`src/rtl/twofour_counter_pkg.sv`:
```
// Shared definitions for the twofour_counter timebase.
// CNT_WIDTH matches the 24-bit CPU data width of the SoC and is the
// default counter width.
package twofour_counter_pkg;

  localparam int CNT_WIDTH = 24;

endpackage : twofour_counter_pkg

```
`src/rtl/twofour_counter.sv`:
```
// twofour_counter: free-running up-counter with a programmable terminal value.
// Counts 0,1,...,given_value and then wraps to 0. The terminal value is
// compared for equality only, so lowering it below the current count lets
// the counter run on to all-ones and wrap naturally (no early clear).
// count is driven straight from a register; given_value only feeds the
// next-state logic.
module twofour_counter
  import twofour_counter_pkg::*;
#(
  parameter int WIDTH = CNT_WIDTH
) (
  input  logic             clk,
  input  logic             rst,
  input  logic [WIDTH-1:0] given_value,
  output logic [WIDTH-1:0] count
);

  localparam logic [WIDTH-1:0] CNT_ZERO = {WIDTH{1'b0}};
  localparam logic [WIDTH-1:0] CNT_ONE  = {{(WIDTH-1){1'b0}}, 1'b1};

  logic [WIDTH-1:0] count_r;
  logic [WIDTH-1:0] count_next_s;
  logic             at_terminal_s;

  // Next-count logic: clear on an exact terminal match, otherwise increment
  // with natural modulo-2^WIDTH wrap.
  always_comb begin
    at_terminal_s = 1'b0;
    count_next_s  = CNT_ZERO;
    if (count_r == given_value) begin
      at_terminal_s = 1'b1;
      count_next_s  = CNT_ZERO;
    end else begin
      at_terminal_s = 1'b0;
      count_next_s  = count_r + CNT_ONE;
    end
  end

  // Count register: asynchronous clear, so even a sub-cycle rst pulse zeroes it.
  always_ff @(posedge clk or posedge rst) begin
    if (rst) begin
      count_r <= CNT_ZERO;
    end else begin
      count_r <= count_next_s;
    end
  end

  assign count = count_r;

endmodule : twofour_counter

```
`config.mk`:
```
export PLATFORM = asap7
export DESIGN_NAME = twofour_counter
export DESIGN_NICKNAME = d
export VERILOG_FILES = /design/src/rtl/twofour_counter_pkg.sv /design/src/rtl/twofour_counter.sv
export SDC_FILE = /design/constraint.sdc
export NUM_CORES = 1
export LEC_CHECK = 0
export BUFFER_PORTS_ARGS = -buffer_cell BUFx2_ASAP7_75t_R
export CORE_MARGIN = 0.5
export CORE_UTILIZATION = 35
export CORNER = TC
export CTS_BUF_LIST = BUFx4_ASAP7_75t_R BUFx8_ASAP7_75t_R BUFx16f_ASAP7_75t_R
export DETAILED_ROUTE_END_ITERATION = 10
export PLACE_DENSITY = 0.61
export SLEW_MARGIN = 10
export SYNTH_ARGS = -nofsm -noshare
export SYNTH_HDL_FRONTEND = slang
export SYNTH_SLANG_ARGS = --single-unit
```
`constraint.sdc`:
```
# times in ps, capacitances in fF
create_clock -name clk -period 330 [get_ports clk]
set_input_delay 33 -clock clk [delete_from_list [all_inputs] [get_ports clk]]
set_output_delay 33 -clock clk [all_outputs]
set_load 2 [all_outputs]
```
==> results.sh, run 1 <==
export IMPL_io_pins=50
export IMPL_max_freq_ghz=3.11
export IMPL_cts_buffers=3
export IMPL_hold_viol=0
export IMPL_ant_nets=0
export IMPL_vias=1642
export IMPL_fp_row_count=29
export IMPL_synth_cells=153
export IMPL_cts_sinks=24
export IMPL_routed_wl_um=462
export IMPL_initial_core_util=0.359
export IMPL_grt_use_m4=0.0168
export IMPL_cts_setup_buffers=0
export IMPL_clock_skew_ps=2.67
export IMPL_grt_pass1_vias=1520
export IMPL_die_h_um=8.96
export IMPL_yosysUniqueCellTypes=20
export IMPL_grt_usage=0.0743
export IMPL_worstReg2RegEnd="count[19]$_DFF_PP0_"
export IMPL_post_cts_resized=0
export IMPL_r2r_cells=5
export IMPL_yosysSeqAreaShare=0.411
export IMPL_min_path_type="in2async"
export IMPL_die_x_um=8.96
export IMPL_startpoint_type="register"
export IMPL_syn_area_um2=22.2
export IMPL_cts_clk_slew_worst_paths_ps=26
export IMPL_fin_area_um2=29.7
export IMPL_reg2reg_slack_ps=9
export IMPL_required_ps=368
export IMPL_crit_type="reg2reg"
export IMPL_r2r_start="count[0]$_DFF_PP0_"
export IMPL_cp_arrival_ps=359
export IMPL_insertedDiodeCount=0
export IMPL_synth_yosys_warnings=1
export IMPL_slew_headroom=0.358
export IMPL_cap_viol_max_count=0
export IMPL_dr_pass1_iters=2
export IMPL_end_kind="register"
export IMPL_power_leakage_nw=24.7
export IMPL_period_minus_slack_ps=321
export IMPL_layout_nets=265
export IMPL_fin_tns_setup_ps=0
export IMPL_grt_max_degree=25
export IMPL_clockRootBuffer="BUFx4"
export IMPL_synth_seq_cells=24
export IMPL_tightest_slew_ps=205
export IMPL_post_route_period_util=0.973
export IMPL_cts_path_max_buffers=2
export IMPL_syn_to_final_growth_pct=34.2
export IMPL_synth_avg_cell_area_um2=0.145
export IMPL_htree_levels=1
export IMPL_cts_tree="done"
export IMPL_busiest_layer="M2"
export IMPL_dpl_instance_area_um2=29.3
export IMPL_viasPerCell=5.55
export IMPL_vdd_drop_max_uv=1640
export IMPL_clk_latency_ps=54
export IMPL_coreArea_um2=61.7
export IMPL_wl_per_cell_um=1.56
export IMPL_largest_reg_flops=24
export IMPL_gp_congestion=0.526
export IMPL_drc=0
export IMPL_grt_overflow_total=0
export IMPL_port_buffers=49
export IMPL_p_per_area_nw_per_um2=4030
export IMPL_drtIter0Drc=20
export IMPL_rsz0062_at_grt="false"
export IMPL_m3_usage=0.141
export IMPL_drive_gt1_frac=0.458
export IMPL_postCtsHoldBufs=0
export IMPL_grtUsagem2=0.180
export IMPL_crit_path_max_fanout=7
export IMPL_grt_pass1_wl_um=720
export IMPL_status="complete, no violations"
export IMPL_slew_violations=0
export IMPL_hpwl_um=373
export IMPL_setup_viol=0
export IMPL_dieArea_um2=80.2
[cell families (layout without fill, tap and decap cells)]
| logic type | after synthesis | in the layout | synth area share |
|---|---|---|---|
| compound gates | 10 | 10 | 0.0513 |
| xor+xnor | 31 | 31 | 0.225 |
| buf+inv | 28 | 90 | 0.0592 |
| flops | 24 | 24 | 0.411 |
| other cells | 1 | 24 | 0.00197 |
| simple gates | 59 | 59 | 0.252 |
[critical path, stage by stage, from the launching register on]
cell and delay (ps):
DFFASRHQNx1 84, OR4x2 53, OR4x2 58, OR5x1 64, OAI21x1 17, AND3x2 29
[cells in the final DEF (no fill, tap or decap), types with 8 or more instances in the layout]
| master | n |
|---|---|
| TIEHIx1 | 24 |
| XNOR2x2 | 29 |
| INVx1 | 25 |
| NAND2x1 | 8 |
| BUFx3 | 12 |
| BUFx2 | 49 |
| DFFASRHQNx1 | 24 |
| OR4x1 | 12 |
| AND3x1 | 13 |
| OR3x1 | 11 |
[per-layer routing]
metal	routed length (um)	up-vias
M7	0	-
M6	0	0
M5	16	0
M4	36	28
M3	217	83
M2	190	884
M1	-	647
[where the power goes]
part           leakage [nW]  internal [mW]  switching, mW  total (mW)
clock network         0.597         0.0267         0.0264      0.0531
logic                  20.6        0.00968        0.00733      0.0170
registers              3.59         0.0498      0.0000650      0.0498
[area by class of cell]
type	instances	area, um2
fill	355	32.0
timing repair buffer	61	4.62
tie	24	1.05
tap	58	1.69
inverter	25	1.09
sequential	24	9.10
clock buffer	4	0.481
multi-input combinational	100	11.7
[cells in the mapped netlist]
library cell / instances / area, um2
INVx1: 25 / 1.09
NAND2x1: 8 / 0.700
XNOR2x2: 29 / 4.65
XNOR2x1: 1 / 0.175
AND2x4: 1 / 0.146
XOR2x2: 1 / 0.160
OAI21x1: 7 / 0.816
AND2x2: 7 / 0.612
OR4x1: 12 / 1.22
OR5x1: 3 / 0.350
TIEHIx1: 1 / 0.0437
OR2x4: 1 / 0.117
AO21x1: 1 / 0.0875
AND3x1: 13 / 1.14
OR3x1: 11 / 0.962
BUFx2: 3 / 0.219
OA211x2: 2 / 0.233
OR4x2: 2 / 0.233
DFFASRHQNx1: 24 / 9.10
AND3x2: 1 / 0.102
[worst max-delay path by stage]
| stage | start | endpoint | slack (ps) | cells after the start |
|---|---|---|---|---|
| after CTS | count[0]$_DFF_PP0_ | count[19]$_DFF_PP0_ | 11 | 5 |
| final | count[0]$_DFF_PP0_ | count[19]$_DFF_PP0_ | 9 | 5 |
| after floorplan | count[0]$_DFF_PP0_ | count[19]$_DFF_PP0_ | 14 | 5 |
| after global placement | count[0]$_DFF_PP0_ | count[19]$_DFF_PP0_ | 20 | 5 |
| after global routing | count[0]$_DFF_PP0_ | count[19]$_DFF_PP0_ | 2 | 5 |
| after detailed placement | count[0]$_DFF_PP0_ | count[19]$_DFF_PP0_ | 14 | 5 |
[stage by stage]
step | power [mW] | hold WS [ps] | utilization | std cells | setup WS (ps)
floorplan | 0.0617 | 59.1 | - | 176 | 14.2
global placement | 0.0686 | 82.7 | 0.474 | 292 | 19.6
detailed placement | 0.0686 | 82.5 | 0.474 | 292 | 14.5
CTS | 0.121 | 27.7 | 0.482 | 296 | 11.0
global route | 0.124 | 30.5 | 0.482 | 296 | 2.26
finish | 0.120 | 25.8 | 0.482 | 296 | 8.81
No activity file was read; power rests on OpenSTA's default activity.
==> inputs of run 2 (changes only) <==
--- a/config.mk
+++ b/config.mk
@@ -9,7 +9,7 @@
 export CORE_MARGIN = 0.5
 export CORE_UTILIZATION = 35
 export CORNER = TC
-export CTS_BUF_LIST = BUFx4_ASAP7_75t_R BUFx8_ASAP7_75t_R BUFx16f_ASAP7_75t_R
+export CTS_BUF_LIST = BUFx2_ASAP7_75t_R BUFx4_ASAP7_75t_R BUFx8_ASAP7_75t_R
 export DETAILED_ROUTE_END_ITERATION = 10
 export PLACE_DENSITY = 0.61
 export SLEW_MARGIN = 10
==> run 2 against run 1 <==
First-iteration DRC count is 20% higher. Cell count is 0.68% higher. Flip-flop and latch count stayed put. Critical endpoint unchanged. Highest routed layer unchanged. Clock power is 14% lower. Critical path type unchanged. Non-clock buffer count is 2 higher.
==> results.sh, run 2 (synthesized netlist as in run 1, its figures left out) <==
export IMPL_grt_pass1_wl_um=717
export IMPL_tightest_slew_ps=204
export IMPL_syn_to_final_growth_pct=34.6
export IMPL_r2r_start="count[3]$_DFF_PP0_"
export IMPL_htree_levels=1
export IMPL_power_leakage_nw=25.0
export IMPL_layout_nets=267
export IMPL_wl_per_cell_um=1.54
export IMPL_dp_cells=292
export IMPL_cts_path_max_buffers=2
export IMPL_rsz0062_at_grt="false"
export IMPL_crit_type="reg2reg"
export IMPL_fin_area_um2=29.8
export IMPL_worstReg2RegEnd="count[19]$_DFF_PP0_"
export IMPL_required_ps=365
export IMPL_end_kind="register"
export IMPL_die_x_um=8.96
export IMPL_cap_viol_max_count=0
export IMPL_grt_max_degree=25
export IMPL_port_buffers=49
export IMPL_wl_m3_um=216
export IMPL_period_minus_slack_ps=316
export IMPL_dr_pass1_iters=2
export IMPL_holdWs_ps=27.8
export IMPL_post_route_period_util=0.956
export IMPL_clockRootBuffer="BUFx2"
export IMPL_routed_wl_um=460
export IMPL_cts_tree="done"
export IMPL_status="complete, no violations"
export IMPL_cts_buffers=3
export IMPL_m4RoutedLength_um=37
export IMPL_cts_sinks=24
export IMPL_min_path_type="in2async"
export IMPL_grt_pass1_vias=1511
export IMPL_gp_congestion=0.526
export IMPL_reg2reg_slack_ps=14
export IMPL_viasPerCell=5.59
export IMPL_crit_path_max_fanout=7
export IMPL_fin_tns_setup_ps=0
export IMPL_wl_m2_um=189
export IMPL_r2r_cells=5
export IMPL_hpwl_um=373
export IMPL_clock_skew_ps=4.27
export IMPL_largest_reg_flops=24
export IMPL_p_per_area_nw_per_um2=3770
export IMPL_utilization=0.483
export IMPL_post_cts_resized=0
export IMPL_grt_overflow_total=0
export IMPL_max_freq_ghz=3.17
export IMPL_dieArea_um2=80.2
export IMPL_most_common_layout_cells="BUFx2, XNOR2x2, INVx1, DFFASRHQNx1, TIEHIx1"
export IMPL_cp_arrival_ps=351
export IMPL_total_power_mw=0.112
export IMPL_cts_clk_slew_worst_paths_ps=41
export IMPL_clk_latency_ps=50
export IMPL_slew_headroom=0.362
export IMPL_initial_core_util=0.359
export IMPL_startpoint_type="register"
export IMPL_die_h_um=8.96
export IMPL_vias=1667
export IMPL_hold_viol=0
export IMPL_slew_violations=0
export IMPL_setup_slack_ps=14.5
export IMPL_register_area_um2=9.10
export IMPL_final_common_cell="BUFx2"
export IMPL_dpl_instance_area_um2=29.3
export IMPL_layoutNonFillerInstCount=298
export IMPL_insertedDiodeCount=0
export IMPL_drive_gt1_frac=0.463
export IMPL_drc=0
export IMPL_post_place_ws_ps=14.5
export IMPL_fp_row_count=29
export IMPL_multi_input_area_um2=11.7
export IMPL_drtIter0Drc=24
export IMPL_io_pins=50
export IMPL_grt_usage=0.0743
export IMPL_fillers=356
export IMPL_coreArea_um2=61.7
export IMPL_ant_nets=0
export IMPL_vdd_drop_max_uv=1470
export IMPL_setup_viol=0
## run 2: cell types whose count changed in the layout (fill, tap and decap cells not counted)
| cell | delta |
|---|---|
| BUFx2 | +3 |
| BUFx3 | +2 |
| BUFx4 | -3 |
## run 2: power by group
group | internal, mW | switching [mW]
sequential | 0.0495 | 0.0000648
combinational | 0.00968 | 0.00736
clock | 0.0196 | 0.0263
total | 0.0788 | 0.0337
## run 2: final cells by class
| cell class | count | share of cell area |
|---|---|---|
| tie | 24 | 0.0352 |
| multi-input combinational | 100 | 0.392 |
| tap | 58 | 0.0567 |
| timing repair buffer | 63 | 0.161 |
| sequential | 24 | 0.305 |
| clock buffer | 4 | 0.0132 |
| inverter | 25 | 0.0367 |
## run 2: worst max-delay path: stages, from the launching register on
cell	delay, ps
DFFASRHQNx1	81
OR4x2	52
OR4x2	58
OR5x1	64
OAI21x1	17
AND3x2	29
## run 2: routing by layer
| metal | up-vias | part of all wire | track usage |
|---|---|---|---|
| M4 | 28 | 0.080 | 0.0168 |
| M5 | 0 | 0.037 | 0.0274 |
| M6 | 0 | 0 | 0 |
| M1 | 651 | - | - |
| M7 | - | 0 | 0 |
| M2 | 899 | 0.41 | 0.179 |
| M3 | 89 | 0.47 | 0.140 |
## run 2: worst max path at each step
stage,endpoint,cells after the start,start
floorplan,count[19]$_DFF_PP0_,5,count[0]$_DFF_PP0_
global placement,count[19]$_DFF_PP0_,5,count[0]$_DFF_PP0_
detailed placement,count[19]$_DFF_PP0_,5,count[0]$_DFF_PP0_
CTS,count[19]$_DFF_PP0_,5,count[0]$_DFF_PP0_
global route,count[19]$_DFF_PP0_,5,count[4]$_DFF_PP0_
finish,count[19]$_DFF_PP0_,5,count[3]$_DFF_PP0_
## run 2: what timing repair did
item | CTS | global route
setup endpoints to repair | 0 | 1
hold buffers | 0 | 0
setup buffers | 0 | 2
